--- config.mk ---
export PLATFORM = ihp-sg13g2
export DESIGN_NAME = pupil_locator_flat
export DESIGN_NICKNAME = d
export VERILOG_FILES = /design/src/rtl/pupil_locator_pkg.sv /design/src/rtl/pupil_locator_if.sv /design/src/rtl/pupil_locator_seq_divider.sv /design/src/rtl/pupil_locator.sv /design/src/flat_wrapper.sv
export SDC_FILE = /design/constraint.sdc
export NUM_CORES = 1
export LEC_CHECK = 0
export BUFFER_PORTS_ARGS = -buffer_cell sg13g2_buf_2
export CORE_MARGIN = 17
export CORE_UTILIZATION = 25
export CTS_CLUSTER_SIZE = 4
export DETAILED_ROUTE_END_ITERATION = 10
export GPL_TIMING_DRIVEN = 0
export PLACE_DENSITY = 0.39
export SKIP_CTS_REPAIR_TIMING = 1
export SYNTH_ARGS = -nofsm -noshare
export SYNTH_HDL_FRONTEND = slang
export SYNTH_SLANG_ARGS = --single-unit
--- constraint.sdc ---
create_clock -name iCLK -period 5.1 [get_ports iCLK]
set_input_delay 1.02 -clock iCLK [delete_from_list [all_inputs] [get_ports iCLK]]
set_output_delay 1.02 -clock iCLK [all_outputs]
set_load 0.05 [all_outputs]
--- src/rtl/pupil_locator_pkg.sv ---
// Shared constants, FSM state type and box-corner helper for the pupil locator.
package pupil_locator_pkg;

  localparam int CNT_W  = 21;
  localparam int SUM_W  = 34;
  localparam int POS_W  = 16;
  localparam int LUMA_W = 18;
  localparam int GRAY_W = 10;

  localparam logic [7:0] COEF_R = 8'd77;
  localparam logic [7:0] COEF_G = 8'd150;
  localparam logic [7:0] COEF_B = 8'd29;

  typedef enum logic [1:0] {
    ST_IDLE,
    ST_CHECK,
    ST_DIVIDE,
    ST_PUBLISH
  } state_t;

  // Box corner clamps at zero when the centroid sits closer than half a box to the edge.
  function automatic logic [POS_W-1:0] box_corner(input logic [POS_W-1:0] c,
                                                  input logic [POS_W-1:0] half);
    return (c >= half) ? (c - half) : '0;
  endfunction

endpackage

--- src/rtl/pupil_locator_if.sv ---
// Pixel stream in and marker result out, grouped for the pupil locator.
interface pupil_locator_if;
  logic        iDVAL;
  logic [9:0]  iRed;
  logic [9:0]  iGreen;
  logic [9:0]  iBlue;
  logic [12:0] iH_Cont;
  logic [12:0] iV_Cont;
  logic [15:0] oPosX;
  logic [15:0] oPosY;
  logic        oValid;
  logic        oFound;
  logic        oDrop;
  logic        oBusy;

  modport master (
    output iDVAL, iRed, iGreen, iBlue, iH_Cont, iV_Cont,
    input  oPosX, oPosY, oValid, oFound, oDrop, oBusy
  );

  modport slave (
    input  iDVAL, iRed, iGreen, iBlue, iH_Cont, iV_Cont,
    output oPosX, oPosY, oValid, oFound, oDrop, oBusy
  );
endinterface

--- src/rtl/pupil_locator_seq_divider.sv ---
// Restoring divider, one quotient bit per cycle; the start cycle already resolves the MSB.
module seq_divider
  import pupil_locator_pkg::*;
(
  input  logic             iCLK,
  input  logic             iRST,
  input  logic             start,
  input  logic [SUM_W-1:0] dividend,
  input  logic [CNT_W-1:0] divisor,
  output logic [SUM_W-1:0] quotient,
  output logic             done
);

  logic [CNT_W-1:0] rem_q;
  logic [SUM_W-1:0] quo_q;
  logic [CNT_W-1:0] div_q;
  logic [5:0]       steps_q;
  logic             busy_q;
  logic             done_q;

  logic [CNT_W-1:0] src_rem;
  logic [SUM_W-1:0] src_quo;
  logic [CNT_W-1:0] src_div;
  logic [CNT_W:0]   trial;
  logic [CNT_W:0]   trial_sub;
  logic             fits;
  logic [CNT_W-1:0] rem_d;
  logic [SUM_W-1:0] quo_d;

  always_comb begin
    src_rem   = start ? '0 : rem_q;
    src_quo   = start ? dividend : quo_q;
    src_div   = start ? divisor : div_q;
    trial     = {src_rem, src_quo[SUM_W-1]};
    fits      = (trial >= {1'b0, src_div});
    trial_sub = trial - {1'b0, src_div};
    // The remainder after a step is always below the divisor, so it fits CNT_W bits.
    rem_d     = fits ? CNT_W'(trial_sub) : CNT_W'(trial);
    quo_d     = {src_quo[SUM_W-2:0], fits};
  end

  always_ff @(posedge iCLK or negedge iRST) begin
    if (!iRST) begin
      rem_q   <= '0;
      quo_q   <= '0;
      div_q   <= '0;
      steps_q <= '0;
      busy_q  <= 1'b0;
      done_q  <= 1'b0;
    end else if (start) begin
      rem_q   <= rem_d;
      quo_q   <= quo_d;
      div_q   <= divisor;
      steps_q <= 6'(SUM_W - 1);
      busy_q  <= 1'b1;
      done_q  <= 1'b0;
    end else if (busy_q) begin
      rem_q   <= rem_d;
      quo_q   <= quo_d;
      steps_q <= steps_q - 6'd1;
      if (steps_q == 6'd1) begin
        busy_q <= 1'b0;
        done_q <= 1'b1;
      end
    end
  end

  assign quotient = quo_q;
  assign done     = done_q;

endmodule

--- src/rtl/pupil_locator.sv ---
// Per-frame dark-pixel centroid; publishes the marker box corner during the following frame.
module pupil_locator
  import pupil_locator_pkg::*;
#(
  parameter logic [9:0]       THRESH    = 10'd200,
  parameter logic [CNT_W-1:0] MIN_COUNT = 21'd64,
  parameter logic [POS_W-1:0] BOX_HALF  = 16'd20,
  parameter logic [12:0]      H_MAX     = 13'd1280,
  parameter logic [12:0]      V_MAX     = 13'd960
) (
  input  logic            iCLK,
  input  logic            iRST,
  pupil_locator_if.slave  bus
);

  logic [LUMA_W-1:0] luma_sum;
  logic [GRAY_W-1:0] gray_q;
  logic [12:0]       h1_q;
  logic [12:0]       v1_q;
  logic [12:0]       v1_prev_q;
  logic              dval1_q;

  logic [CNT_W-1:0]  cnt_q, cnt_snap_q;
  logic [SUM_W-1:0]  sumx_q, sumx_snap_q;
  logic [SUM_W-1:0]  sumy_q, sumy_snap_q;

  logic              boundary;
  logic              pix_hit;
  logic [CNT_W-1:0]  pix_inc;
  logic [SUM_W-1:0]  pix_x;
  logic [SUM_W-1:0]  pix_y;

  state_t            state_q, state_d;
  logic              div_start;
  logic              enough;
  logic [SUM_W-1:0]  quo_x, quo_y;
  logic              done_x, done_y;
  logic              valid_o, busy_o;

  logic [POS_W-1:0]  pos_x_q, pos_y_q;
  logic              found_q;
  logic              drop_q;

  assign luma_sum = LUMA_W'(COEF_R) * LUMA_W'(bus.iRed)
                  + LUMA_W'(COEF_G) * LUMA_W'(bus.iGreen)
                  + LUMA_W'(COEF_B) * LUMA_W'(bus.iBlue);

  always_ff @(posedge iCLK or negedge iRST) begin
    if (!iRST) begin
      gray_q    <= '0;
      h1_q      <= '0;
      v1_q      <= '0;
      v1_prev_q <= '0;
      dval1_q   <= 1'b0;
    end else begin
      gray_q    <= GRAY_W'(luma_sum >> 8);
      h1_q      <= bus.iH_Cont;
      v1_q      <= bus.iV_Cont;
      v1_prev_q <= v1_q;
      dval1_q   <= bus.iDVAL;
    end
  end

  // A falling line counter marks the first pixel of a new frame, whatever DVAL says.
  assign boundary = (v1_q < v1_prev_q);
  assign pix_hit  = dval1_q && (gray_q < THRESH) && (h1_q < H_MAX) && (v1_q < V_MAX);
  assign pix_inc  = CNT_W'(pix_hit);
  assign pix_x    = pix_hit ? SUM_W'(h1_q) : '0;
  assign pix_y    = pix_hit ? SUM_W'(v1_q) : '0;
  assign enough   = (cnt_snap_q >= MIN_COUNT);

  always_ff @(posedge iCLK or negedge iRST) begin
    if (!iRST) begin
      cnt_q       <= '0;
      sumx_q      <= '0;
      sumy_q      <= '0;
      cnt_snap_q  <= '0;
      sumx_snap_q <= '0;
      sumy_snap_q <= '0;
      drop_q      <= 1'b0;
    end else begin
      drop_q <= boundary && (state_q != ST_IDLE);
      if (boundary) begin
        cnt_q  <= pix_inc;
        sumx_q <= pix_x;
        sumy_q <= pix_y;
        // Snapshots stay frozen while a result is in flight; the dividers read them.
        if (state_q == ST_IDLE) begin
          cnt_snap_q  <= cnt_q;
          sumx_snap_q <= sumx_q;
          sumy_snap_q <= sumy_q;
        end
      end else begin
        cnt_q  <= cnt_q + pix_inc;
        sumx_q <= sumx_q + pix_x;
        sumy_q <= sumy_q + pix_y;
      end
    end
  end

  always_ff @(posedge iCLK or negedge iRST) begin
    if (!iRST) begin
      state_q <= ST_IDLE;
    end else begin
      state_q <= state_d;
    end
  end

  always_comb begin
    state_d = state_q;
    case (state_q)
      ST_IDLE:    if (boundary) state_d = ST_CHECK;
      ST_CHECK:   state_d = enough ? ST_DIVIDE : ST_IDLE;
      ST_DIVIDE:  if (done_x && done_y) state_d = ST_PUBLISH;
      ST_PUBLISH: state_d = ST_IDLE;
      default:    state_d = ST_IDLE;
    endcase
  end

  always_comb begin
    div_start = (state_q == ST_CHECK) && enough;
    valid_o   = (state_q == ST_PUBLISH);
    busy_o    = (state_q != ST_IDLE);
  end

  seq_divider u_div_x (
    .iCLK     (iCLK),
    .iRST     (iRST),
    .start    (div_start),
    .dividend (sumx_snap_q),
    .divisor  (cnt_snap_q),
    .quotient (quo_x),
    .done     (done_x)
  );

  seq_divider u_div_y (
    .iCLK     (iCLK),
    .iRST     (iRST),
    .start    (div_start),
    .dividend (sumy_snap_q),
    .divisor  (cnt_snap_q),
    .quotient (quo_y),
    .done     (done_y)
  );

  // Position lands as PUBLISH begins so it lines up with the oValid strobe.
  always_ff @(posedge iCLK or negedge iRST) begin
    if (!iRST) begin
      pos_x_q <= '0;
      pos_y_q <= '0;
      found_q <= 1'b0;
    end else if ((state_q == ST_CHECK) && !enough) begin
      found_q <= 1'b0;
    end else if ((state_q == ST_DIVIDE) && done_x && done_y) begin
      pos_x_q <= box_corner(POS_W'(quo_x), BOX_HALF);
      pos_y_q <= box_corner(POS_W'(quo_y), BOX_HALF);
      found_q <= 1'b1;
    end
  end

  assign bus.oPosX  = pos_x_q;
  assign bus.oPosY  = pos_y_q;
  assign bus.oValid = valid_o;
  assign bus.oFound = found_q;
  assign bus.oDrop  = drop_q;
  assign bus.oBusy  = busy_o;

endmodule

--- src/flat_wrapper.sv ---
// flat-port wrapper written by rule: the top's interface ports become plain ports
module pupil_locator_flat import pupil_locator_pkg::*;
#(
  parameter logic [9:0]       THRESH    = 10'd200,
  parameter logic [CNT_W-1:0] MIN_COUNT = 21'd64,
  parameter logic [POS_W-1:0] BOX_HALF  = 16'd20,
  parameter logic [12:0]      H_MAX     = 13'd1280,
  parameter logic [12:0]      V_MAX     = 13'd960
)
  (iCLK, iRST, bus_iDVAL, bus_iRed, bus_iGreen, bus_iBlue, bus_iH_Cont, bus_iV_Cont, bus_oPosX, bus_oPosY, bus_oValid, bus_oFound, bus_oDrop, bus_oBusy);
  pupil_locator_if bus_i ();
  input  logic iCLK;
  input  logic iRST;
  input wire logic [$bits(bus_i.iDVAL)-1:0] bus_iDVAL;
  input wire logic [$bits(bus_i.iRed)-1:0] bus_iRed;
  input wire logic [$bits(bus_i.iGreen)-1:0] bus_iGreen;
  input wire logic [$bits(bus_i.iBlue)-1:0] bus_iBlue;
  input wire logic [$bits(bus_i.iH_Cont)-1:0] bus_iH_Cont;
  input wire logic [$bits(bus_i.iV_Cont)-1:0] bus_iV_Cont;
  output wire logic [$bits(bus_i.oPosX)-1:0] bus_oPosX;
  output wire logic [$bits(bus_i.oPosY)-1:0] bus_oPosY;
  output wire logic [$bits(bus_i.oValid)-1:0] bus_oValid;
  output wire logic [$bits(bus_i.oFound)-1:0] bus_oFound;
  output wire logic [$bits(bus_i.oDrop)-1:0] bus_oDrop;
  output wire logic [$bits(bus_i.oBusy)-1:0] bus_oBusy;
  assign bus_i.iDVAL = bus_iDVAL;
  assign bus_i.iRed = bus_iRed;
  assign bus_i.iGreen = bus_iGreen;
  assign bus_i.iBlue = bus_iBlue;
  assign bus_i.iH_Cont = bus_iH_Cont;
  assign bus_i.iV_Cont = bus_iV_Cont;
  assign bus_oPosX = bus_i.oPosX;
  assign bus_oPosY = bus_i.oPosY;
  assign bus_oValid = bus_i.oValid;
  assign bus_oFound = bus_i.oFound;
  assign bus_oDrop = bus_i.oDrop;
  assign bus_oBusy = bus_i.oBusy;
  pupil_locator #(.THRESH(THRESH), .MIN_COUNT(MIN_COUNT), .BOX_HALF(BOX_HALF), .H_MAX(H_MAX), .V_MAX(V_MAX)) u_core (.iCLK(iCLK), .iRST(iRST), .bus(bus_i));
endmodule
# ---- Yosys cells after proc, flatten, opt, wreduce, memory -nomap -nowiden
# Cells that the tools add are included.
dict set report word_totals {
  register_bits 432
  input_bits 59
  word_cells 126
  out_inout_bits 36
}
dict set report op_classes {
  mul 3
  eq_ne 7
  magnitude_cmp 9
  add_sub_neg 11
  n_mux 45
  n_reduce_logical 22
  bitwise_logic 1
}
# op count
set op_table {}
lappend op_table {{34-bit 2-to-1 mux} 8}
lappend op_table {{21-bit 2-to-1 mux} 11}
lappend op_table {{34-bit adder} 2}
lappend op_table {{22-bit by 21-bit greater-or-equal comparator with 1-bit output} 2}
lappend op_table {{21-bit subtractor} 2}
lappend op_table {{7-bit by 10-bit multiplier with 17-bit output (first input constant)} 2}
lappend op_table {{16-bit by 5-bit greater-or-equal comparator with 1-bit output (second input constant)} 2}
lappend op_table {{16-bit 2-to-1 mux} 2}
lappend op_table {{16-bit by 5-bit subtractor with 16-bit output (second input constant)} 2}
lappend op_table {{13-bit 2-to-1 mux} 2}
lappend op_table {{6-bit 2-to-1 mux} 4}
lappend op_table {{21-bit by 1-bit adder with 21-bit output} 1}
lappend op_table {{21-bit by 7-bit greater-or-equal comparator with 1-bit output (second input constant)} 1}
lappend op_table {{17-bit by 18-bit adder with 18-bit output} 1}
lappend op_table {{18-bit by 15-bit adder with 18-bit output} 1}
lappend op_table {{5-bit by 10-bit multiplier with 15-bit output (first input constant)} 1}
lappend op_table {{1-bit 2-to-1 mux} 14}
lappend op_table {{13-bit by 10-bit less-than comparator with 1-bit output (second input constant)} 1}
lappend op_table {{13-bit by 11-bit less-than comparator with 1-bit output (second input constant)} 1}
lappend op_table {{13-bit less-than comparator} 1}
lappend op_table {{6-bit by 1-bit == test with 1-bit output (second input constant)} 2}
lappend op_table {{2-bit nonzero test} 6}
lappend op_table {{6-bit by 1-bit subtractor with 6-bit output (second input constant)} 2}
lappend op_table {{10-bit by 8-bit less-than comparator with 1-bit output (second input constant)} 1}
lappend op_table {{other kinds (10)} 26}

# ---- Longest topological paths before layout
# Gate-level depths: netlist (run 1).
dict set report depth {
  word_depth 7
  mapped_depth 31
  mapped_depth_nobuf 23
}

# ---- Hierarchy
# A second synthesis (run 1) with hierarchy kept.
dict set report hier_totals {
  cells_unflattened 3586
  area_unflattened_um2 52675.4
}
# mod cells_per_inst instances area_per_inst_um2
set modules_own_cells {}
lappend modules_own_cells {pupil_locator 2314 1 33898.1}
lappend modules_own_cells {seq_divider 636 2 9388.6}

# ---- Worst setup path before layout (run 1)
# No wires, ideal clock.
dict set report synth_timing {
  path_kind {in2reg}
  startpoint {input port bus_iGreen[2]}
  endpoint {register u_core.gray_q[9]}
  setup_time_ps 126
  stages 30
  path_slack_ps 733
  path_buffers 7
  arrival_ps 4241
  cell_sequence {buf_8 -> and3_2 -> buf_2 -> o21ai_1 -> a221oi_1 -> xnor2_1 -> o21ai_1 -> buf_4 -> nand3_1 -> nand2_2 -> xor2_1 -> xor2_1 -> xnor2_1 -> buf_8 -> xor2_1 -> a221oi_1 -> o21ai_1 -> buf_2 -> or2_1 -> buf_2 -> a21o_1 -> a21oi_2 -> o21ai_1 -> and2_1 -> buf_8 -> or2_2 -> o21ai_1 -> a22oi_1 -> o21ai_1 -> nand3_1}
}
dict set report synth_via {
  elab_chain_len 3
}
# item line_no
set synth_rtl {}
lappend synth_rtl {{from (decl)} flat_wrapper.sv:16} ;# input wire logic [$bits(bus_i.iGreen)-1:0] bus_iGreen;
lappend synth_rtl {{7-bit by 10-bit multiplier with 17-bit output} pupil_locator.sv:45} ;# + LUMA_W'(COEF_G) * LUMA_W'(bus.iGreen)
lappend synth_rtl {{17-bit by 18-bit adder with 18-bit output} pupil_locator.sv:45}
lappend synth_rtl {{18-bit by 15-bit adder with 18-bit output} pupil_locator.sv:46} ;# + LUMA_W'(COEF_B) * LUMA_W'(bus.iBlue);
lappend synth_rtl {{named net u_core.luma_sum[17]} pupil_locator.sv:16} ;# logic [LUMA_W-1:0] luma_sum;
lappend synth_rtl {{to (signal assigned)} pupil_locator.sv:56} ;# gray_q <= GRAY_W'(luma_sum >> 8);
lappend synth_rtl {{to (decl)} pupil_locator.sv:17} ;# logic [GRAY_W-1:0] gray_q;
# The timed path passes the listed nets, and every way through them passes these cells.
# A chain may end at the register's enable or synchronous reset.

# ---- Worst setup path in the final report (run 1)
# Same ends and word-level chain as after synthesis.

==> out/results.tsv, run 1 <==
stage	metric	value	unit
place	place_hpwl	100	mm
setup_path	cp.arrival	5.00	ns
logic_synthesis	postSynthCellCount	3362	
sta	final.period_utilization	93.7	%
grt	grt_max_degree	17	
status	violations	max-fanout violations	
setup_path	crit_path_end_kind	register	
layout	multiInputGateArea	24800	µm²
grt	grt_pass1_wl	186	mm
cts	cts-root-buf	buf_16	
logic_synthesis	ys_seq_elements	429	
routing	routed_wl	127	mm
grt	grt_pass1_vias	24600	
min_path	worstHoldStart	u_core.v1_q[8]	
floorplanning	die_area	229000	µm²
place	gp_congestion	0.468	
setup_path	r2r-start	u_core.cnt_snap_q[13]	
floorplanning	taps	0	
grt	grt-ovfl-total	0	
floorplanning	num_rows	117	
setup_path	critical_path_class	input pin to register	
routing	wl_metal3	59.4	mm
routing	post-route-drc-count	0	
grt	antenna_found_initial	0	
routing	wl_metal4	2.34	mm
routing	wl_metal2	65.2	mm
cts	cts.sinks	429	
routing	via_per_inst	6.25	
layout	nFillCells	13300	
floorplanning	initial_utilization	25.2	%
logic_synthesis	synth_ff_type	dfrbpq_1	
sta	finalSetupViolCount	0	
logic_synthesis	yosysUniqueCellTypes	38	
floorplanning	ios	95	
cts	cts_buffers	125	
sta	hold_ws	0.200	ns
setup_path	rr_worst_depth	23	
sta	drv_fanout	1	
layout	nets	3856	
layout	final-seq-area	21000	µm²
pwr	leakagePower	8970	nW
pwr	powerDensity	208	nW/µm²
layout	drive_gt1_share	8.05	%
status	status	finished, violations left	
logic_synthesis	synthTopCellsByArea	dfrbpq_1, o21ai_1, xnor2_1, nand2_1, a21oi_1	
cts	cts.clk_slew.worst_paths	0.02	ns
pwr	peakVddDrop	11000	µV
setup_path	crit_start	bus_iGreen[2]	
logic_synthesis	yosysTopAreaCell	dfrbpq_1	
logic_synthesis	synth_area	49500	µm²
pwr	power	12.0	mW
logic_synthesis	yosys_warnings	1	
flow_run	maxCapViolCount	0	
place	place_ws	-0.497	ns
sta	fin_worst_skew	0.0181	ns
logic_synthesis	yosysMostFrequentCell	dfrbpq_1	
sta	worst_slew_pin_slew	0.535	ns
routing	detail_route.wl_per_cell	33.4	µm
routing	firstDrtPassIters	5	
sta	drv_slew	0	
floorplanning	die_y	479	µm
sta	clock.fmax	209	MHz
layout	fin_util	29.4	%
logic_synthesis	synth_top_area_share	42.4	%
setup_path	cpPeakStageDelay	0.20	ns
setup_path	crit_fanout	8	
sta	hold_viol	0	
cts	cts_max_level	4	
layout	antennaDiodeCount	0	
cts	cts_tree	done	
place	io_buffer_count	67	
routing	drt-initial-drc-count	1148	
logic_synthesis	ys_seq_area_share	42.4	%
min_path	holdCritPathClass	register to register	
floorplanning	core_region_area	197000	µm²
setup_path	critPathLaunchType	input pin	
routing	ant_nets	0	
cts	ctsLongestPathBuffers	3	
logic_synthesis	avgSynthCellArea	14.7	µm²
floorplanning	fp.dieW	479	µm
sta	relSlewSlack	78.7	%
setup_path	cpMaxStageDelayCell	buf_1	
cts	clk_latency	0.36	ns
logic_synthesis	synth_commonest_cells	dfrbpq_1, o21ai_1, nand2_1, buf_1, nor2_1	
routing	vias	23800	
logic_synthesis	syn_nets	3421	
grt	grt_usage	7.11	%
sta	setup_ws	0.321	ns
setup_path	required	5.32	ns
layout	syn2layout_area_growth	16.7	%
min_path	whs_path_depth	0	
sta	min_period	4.78	ns
[through the flow]
| stage | std cells | instance area, µm² | setup TNS, ns |
|---|---|---|---|
| 6_report | 3801 | 57800 | 0 |
| 5_1_grt | 3801 | 57800 | -0.00245 |
| 4_1_cts | 3780 | 57600 | -4.93 |
| 3_5_place_dp | 3649 | 51700 | -6.03 |
| 3_3_place_gp | 3429 | 50100 | -795.80 |
| 2_1_floorplan | 3362 | 49500 | 0 |
[metal layers]
layer | up-vias | track usage [%] | share of wire (%)
Metal5 | - | 0 | 0.041
Metal4 | 4 | 0.0974 | 1.8
Metal3 | 336 | 12.2 | 47
Metal2 | 11000 | 16.5 | 51
Metal1 | 12400 | - | -
[worst max-delay path: cells and delay by family]
| family | cells | cell delay (ns) |
|---|---|---|
| AO/OA/AOI/OAI | 12 | 1.43 |
| XOR/XNOR | 1 | 0.12 |
| buffers and inverters | 12 | 1.33 |
| multiplexers | 3 | 0.37 |
| AND/OR/NAND/NOR | 7 | 0.73 |
[flip-flops by register name, indices dropped and copies added, names as in the netlist, 7 cells and up]
register / cells
u_core.bus.oPosY: 16
u_core.sumx_q: 34
u_core.gray_q: 7
u_core.v1_q: 13
u_core.u_div_x.rem_q: 21
u_core.cnt_q: 21
u_core.cnt_snap_q: 21
u_core.u_div_x.div_q: 21
u_core.bus.oPosX: 16
u_core.h1_q: 13
u_core.u_div_y.rem_q: 21
u_core.v1_prev_q: 13
u_core.sumy_snap_q: 34
u_core.sumy_q: 34
u_core.u_div_x.quotient: 34
u_core.sumx_snap_q: 34
u_core.u_div_y.quotient: 34
u_core.u_div_y.div_q: 21
[layout by cell type, fill, tap and decap left out]
cell type	instances
xor2_1	121
xnor2_1	225
nand3_1	84
a21oi_2	5
and3_1	12
nor3_2	1
inv_1	127
buf_16	130
buf_2	134
or2_2	1
nor2b_1	76
buf_8	12
and3_2	3
or2_1	38
inv_2	3
and4_1	12
o21ai_1	371
nand4_1	26
a21o_2	1
a21o_1	69
a221oi_1	45
nor4_1	21
or4_1	4
nor3_1	71
buf_1	525
a21oi_1	256
nor4_2	3
nand2b_1	73
a22oi_1	48
nor2b_2	1
and2_1	129
nand3b_1	14
nand2_2	4
dfrbpq_1	429
nand2_1	327
nor2_1	281
mux2_1	100
or3_1	11
buf_4	8
[cells by family after synthesis]
| family | Yosys count | synth area share, % |
|---|---|---|
| simple gates | 1192 | 20.3 |
| xor+xnor | 346 | 10.1 |
| compound gates | 795 | 15.8 |
| flops | 429 | 42.4 |
| buf+inv | 500 | 7.60 |
| mux | 100 | 3.66 |
[where the power goes]
group	internal, mW	total [mW]	switching, mW
Sequential	4.66	4.68	0.0132
Combinational	1.03	2.26	1.23
Clock	3.65	5.08	1.42
Total	9.35	12.0	2.67
[worst paths after layout]
| check | slack, ns | to |
|---|---|---|
| min reg2reg | 0.20 | u_core.v1_prev_q[8] |
| min in group asynchronous | 1.40 | u_core.v1_q[8] |
| max in group asynchronous | 2.46 | u_core.u_div_x.steps_q[5] |
| min | 0.20 | u_core.v1_prev_q[8] |
| max reg2reg | 0.37 | u_core.u_div_y.div_q[2] |
| max | 0.32 | u_core.gray_q[9] |
[layout make-up]
cell class / instances / area share [%]
Sequential cell: 429 / 36.4
Inverter: 128 / 1.21
Timing Repair Buffer: 308 / 4.16
Clock buffer: 129 / 10.1
Multi-Input combinational cell: 2433 / 42.8
Buffer: 372 / 5.30
Clock inverter: 2 / 0.0220
No activity file was read; power rests on OpenSTA's default activity.
==> run 2, diff against run 1 <==
==> constraint.sdc (replaced) <==
create_clock -name iCLK -period 5.1 [get_ports iCLK]
set_input_delay 0.51 -clock iCLK [delete_from_list [all_inputs] [get_ports iCLK]]
set_output_delay 0.51 -clock iCLK [all_outputs]
set_load 0.05 [all_outputs]
==> out/results.tsv, run 2 (synthesis results as in run 1) <==
stage	metric	value	unit
setup_path	required	5.33	ns
layout	fin_util	29.3	%
routing	vias	23600	
routing	ant_nets	0	
layout	nFillCells	13300	
cts	ctsLongestPathBuffers	3	
sta	rsz0062_at_grt	false	
sta	setup_ws	0.322	ns
setup_path	critical_path_class	register to register	
setup_path	cpPeakStageDelay	0.30	ns
layout	layout_commonest_cell	buf_1	
place	place_hpwl	100	mm
grt	grt_pass1_wl	186	mm
grt	grt_max_degree	17	
setup_path	cp.depth	23	
sta	final.period_utilization	93.7	%
routing	wl_metal2	64.7	mm
layout	final-seq-area	21000	µm²
setup_path	path_buf_inv	19	
setup_path	path_delay_family	buffers and inverters	
setup_path	worstSetupEndpoint	u_core.u_div_y.div_q[2]	
status	status	finished, violations left	
setup_path	r2r-start	u_core.cnt_snap_q[13]	
setup_path	cp.arrival	5.01	ns
layout	layout_common_cells	buf_1, dfrbpq_1, o21ai_1, nand2_1, nor2_1	
layout	antennaDiodeCount	0	
routing	wl_metal4	2.70	mm
sta	fin_worst_skew	0.0169	ns
place	io_buffer_count	67	
sta	min_period	4.78	ns
status	violations	max-fanout violations	
setup_path	worstPathCellList	buf_2, buf_2, nor4_1, nand4_1, buf_2, nand2_1, buf_1, buf_1, buf_2, buf_2, buf_2, buf_1, buf_1, buf_1, buf_1, buf_2, buf_1, buf_1, buf_1, buf_2, buf_1, buf_1, mux2_1	
setup_path	cp_common_cell	buf_1	
sta	hold_viol	0	
setup_path	r2r_setup_slack	0.32	ns
setup_path	critPathLaunchType	register	
place	post-place-cells	3649	
cts	cts.sinks	429	
routing	via_per_inst	6.25	
setup_path	crit_start	u_core.cnt_snap_q[13]	
place	place_ws	-0.218	ns
layout	multiInputGateArea	24700	µm²
floorplanning	initial_utilization	25.2	%
floorplanning	taps	0	
cts	cts_max_level	4	
floorplanning	die_y	479	µm
floorplanning	num_rows	117	
setup_path	crit_path_end_kind	register	
layout	nets	3835	
cts	cts_buffers	125	
floorplanning	core_region_area	197000	µm²
grt	antenna_found_initial	0	
routing	drt-initial-drc-count	1085	
sta	drv_slew	0	
sta	relSlewSlack	78.5	%
sta	clock.fmax	209	MHz
grt	grt_pass1_vias	24600	
cts	cts-root-buf	buf_16	
pwr	peakVddDrop	11000	µV
setup_path	rr_worst_depth	23	
routing	detail_route.wl_per_cell	33.5	µm
setup_path	crit_fanout	8	
routing	post-route-drc-count	0	
sta	worst_slew_pin_slew	0.538	ns
sta	drv_fanout	1	
routing	firstDrtPassIters	5	
pwr	powerDensity	207	nW/µm²
floorplanning	die_area	229000	µm²
floorplanning	fp.dieW	479	µm
floorplanning	ios	95	
sta	finalSetupViolCount	0	
cts	cts.clk_slew.worst_paths	0.02	ns
min_path	holdCritPathClass	register to register	
flow_run	maxCapViolCount	0	
sta	hold_ws	0.201	ns
pwr	power	12.0	mW
layout	final_cells	3780	
layout	drive_gt1_share	7.80	%
routing	wl_metal3	59.2	mm
place	gp_congestion	0.468	
grt	grt-ovfl-total	0	
routing	routed_wl	127	mm
cts	clk_latency	0.36	ns
pwr	leakagePower	8980	nW
layout	syn2layout_area_growth	16.4	%
setup_path	r2r_end	u_core.u_div_y.div_q[2]	
setup_path	cpMaxStageDelayCell	buf_1	
grt	grt_usage	7.11	%
cts	cts_tree	done	
[run 2: routing by layer]
layer,track usage (%),up-vias,part of all wire (%)
Metal1,-,12400,-
Metal2,16.5,10900,51
Metal5,0,-,0.042
Metal4,0.0974,4,2.1
Metal3,12.2,332,47
[run 2: layout make-up]
type                       instances  share of cell area (%)
multi-input combinational       2433                    42.9
sequential                       429                    36.5
clock buffer                     129                    10.2
buffer                           372                    5.32
timing repair buffer             287                    3.88
inverter                         128                    1.22
clock inverter                     2                  0.0220
[run 2: worst min path at each step]
stage                              start                  end  slack (ns)  cells past startpoint
after floorplan           u_core.v1_q[1]  u_core.v1_prev_q[1]        0.19                      0
after global placement    u_core.v1_q[8]  u_core.v1_prev_q[8]        0.19                      0
after detailed placement  u_core.v1_q[8]  u_core.v1_prev_q[8]        0.20                      0
after CTS                 bus_iH_Cont[2]       u_core.h1_q[2]        0.18                      1
after global routing           bus_iDVAL       u_core.dval1_q        0.14                      1
final                     u_core.v1_q[8]  u_core.v1_prev_q[8]        0.20                      0
[run 2: per-stage QoR]
step,TNS (ns),instance area [µm²]
floorplan,0,49500
global placement,-576.98,50100
detailed placement,-4.52,51700
CTS,-4.78,57600
global route,0,57600
finish,0,57600
[run 2: where the power goes]
| part | switching [mW] | internal [mW] | total, mW |
|---|---|---|---|
| Combinational | 1.21 | 0.982 | 2.19 |
| Sequential | 0.0136 | 4.66 | 4.68 |
| Clock | 1.42 | 3.65 | 5.08 |
==> run 3, diff against run 2 <==
--- a/config.mk
+++ b/config.mk
@@ -15,4 +15,5 @@
 export SKIP_CTS_REPAIR_TIMING = 1
 export SYNTH_ARGS = -nofsm -noshare
 export SYNTH_HDL_FRONTEND = slang
+export SYNTH_HIERARCHICAL = 1
 export SYNTH_SLANG_ARGS = --single-unit
==> out/results.tsv, run 3 <==
stage	metric	value	unit
sta	rsz0062_at_grt	false	
logic_synthesis	avgSynthCellArea	14.7	µm²
sta	final.period_utilization	90.3	%
routing	post-route-drc-count	0	
routing	via_per_inst	6.37	
cts	cts_tree	done	
logic_synthesis	yosys_warnings	6	
layout	nFillCells	14100	
sta	setup_ws	0.493	ns
place	io_buffer_count	71	
logic_synthesis	postSynthCellCount	3586	
logic_synthesis	ys_seq_area_share	39.9	%
floorplanning	num_rows	120	
layout	syn2layout_area_growth	15.6	%
grt	metal2_usage	17.0	%
pwr	leakagePower	9520	nW
min_path	whs_path_depth	0	
grt	grt_pass1_wl	200	mm
grt	grt_use_metal3	11.9	%
layout	drive_gt1_share	9.64	%
grt	grt_max_degree	17	
floorplanning	die_area	243000	µm²
cts	cts-root-buf	buf_16	
layout	nets	4081	
cts	cts_buffers	125	
layout	layout_commonest_cell	buf_1	
sta	min_period	4.61	ns
layout	layout_common_cells	buf_1, dfrbpq_1, o21ai_1, nand2_1, nor2_1	
sta	hold_viol	0	
sta	drv_slew	0	
logic_synthesis	synth_ff_type	dfrbpq_1	
logic_synthesis	synthTopCellsByArea	dfrbpq_1, o21ai_1, xnor2_1, nand2_1, a21oi_1	
grt	grt_usage	7.11	%
setup_path	r2r_setup_slack	0.49	ns
floorplanning	ios	95	
routing	firstDrtPassIters	5	
routing	routed_wl	135	mm
floorplanning	taps	0	
pwr	peakVddDrop	3880	µV
routing	detail_route.wl_per_cell	33.4	µm
grt	grt_pass1_vias	26800	
grt	grt-ovfl-total	0	
sta	worst_slew_pin_slew	0.465	ns
setup_path	rr_worst_depth	21	
logic_synthesis	syn_nets	3645	
logic_synthesis	synth_top_area_share	39.9	%
logic_synthesis	yosysUniqueCellTypes	40	
routing	vias	25600	
setup_path	crit_fanout	8	
place	place_hpwl	107	mm
logic_synthesis	yosysMostFrequentCell	dfrbpq_1	
logic_synthesis	yosysTopAreaCell	dfrbpq_1	
logic_synthesis	ys_seq_elements	429	
place	gp_congestion	0.458	
setup_path	cp.arrival	4.83	ns
cts	cts.sinks	429	
cts	ctsLongestPathBuffers	3	
sta	finalSetupViolCount	0	
routing	drt-initial-drc-count	1180	
floorplanning	fp.dieW	493	µm
flow_run	maxCapViolCount	0	
setup_path	crit_path_end_kind	register	
setup_path	critical_path_class	register to register	
grt	gr-usage-metal4	0	%
pwr	powerDensity	194	nW/µm²
floorplanning	core_region_area	208000	µm²
cts	cts_max_level	4	
setup_path	critPathLaunchType	register	
sta	clock.fmax	217	MHz
routing	ant_nets	0	
status	status	finished, violations left	
grt	busiest_layer	Metal2	
logic_synthesis	synth_commonest_cells	dfrbpq_1, o21ai_1, nand2_1, nor2_1, a21oi_1	
sta	relSlewSlack	81.5	%
sta	fin_worst_skew	0.0130	ns
min_path	holdCritPathClass	register to register	
logic_synthesis	synth_area	52700	µm²
setup_path	required	5.32	ns
pwr	power	11.8	mW
floorplanning	die_y	493	µm
place	place_ws	0.481	ns
grt	antenna_found_initial	0	
sta	drv_fanout	2	
status	violations	max-fanout violations	
cts	cts.clk_slew.worst_paths	0.02	ns
cts	clk_latency	0.35	ns
floorplanning	initial_utilization	25.3	%
## run 3: changes by cell type after synthesis, moves of 19 or more
cell,change
a21oi_1,-20
a22oi_1,+56
buf_1,-115
buf_2,+33
buf_4,+33
buf_8,+19
nand2_1,+68
nand3_1,+24
nor2_1,-30
o21ai_1,+51
or3_1,+20
## run 3: path summary, 6_finish.rpt
| kind | end | startpoint |
|---|---|---|
| worst min-delay path | u_core/v1_prev_q[6] | u_core/v1_q[6] |
| worst min register to register | u_core/v1_prev_q[6] | u_core/v1_q[6] |
| min in group asynchronous | u_core/v1_q[9] | iRST |
| worst max register to register | u_core/u_div_y/quotient[9] | u_core/cnt_snap_q[10] |
| worst max-delay path | u_core/u_div_y/quotient[9] | u_core/cnt_snap_q[10] |
| max in group asynchronous | u_core/u_div_y/div_q[17] | iRST |
## run 3: per-layer routing
metal	up-vias	wire length [µm]
Metal1	13400	-
Metal2	11900	71000
Metal3	322	61400
Metal5	-	49
Metal4	4	2100
## run 3: stage by stage
step | hold WS (ns) | TNS (ns) | cell area (µm²) | instances | utilization [%]
floorplan | 0.191 | 0 | 52700 | 3586 | -
global placement | 0.254 | -591.91 | 53300 | 3657 | 25.6
detailed placement | 0.250 | 0 | 55100 | 3895 | 26.5
CTS | 0.141 | 0 | 60900 | 4026 | 29.3
global route | 0.138 | 0 | 60900 | 4026 | 29.3
finish | 0.234 | 0 | 60900 | 4027 | 29.3
## run 3: report_power, final
part           internal [mW]  total, mW  switching [mW]
Sequential              4.66       4.68          0.0208
Clock                   3.65       5.09            1.43
Combinational          0.936       2.06            1.12
Total                   9.25       11.8            2.57
## run 3: final cells by class
class | instances | area [µm²] | area share (%)
diodes | 1 | 5.44 | 0.00893
plain buffers | 349 | 3770 | 6.19
clock buffers | 129 | 5850 | 9.61
clock inverters | 2 | 12.7 | 0.0208
inverters | 142 | 775 | 1.27
multi-input cells | 2666 | 27100 | 44.5
flip-flops and latches | 429 | 21000 | 34.5
repair buffers | 309 | 2370 | 3.89
## run 3: logic make-up (layout without fill, tap and decap cells)
| logic type | count (synthesis) | after routing | share of synthesized area, % |
|---|---|---|---|
| mux | 105 | 105 | 3.62 |
| buf+inv | 491 | 931 | 8.64 |
| flops | 429 | 429 | 39.9 |
| simple gates | 1364 | 1364 | 22.6 |
| xor+xnor | 327 | 327 | 9.01 |
| other cells | 0 | 1 | 0 |
| compound gates | 870 | 870 | 16.2 |
## run 3: critical path, cell delays in order, from the launching register on
cell,delay (ns)
dfrbpq_1,0.22
buf_1,0.27
nor4_1,0.10
nand4_1,0.09
and2_1,0.23
buf_16,0.13
buf_1,0.24
buf_4,0.20
buf_1,0.23
buf_2,0.18
buf_1,0.24
buf_2,0.16
buf_1,0.25
buf_2,0.19
buf_1,0.25
buf_2,0.17
buf_1,0.25
buf_2,0.19
buf_1,0.31
buf_1,0.21
buf_1,0.25
o21ai_1,0.11
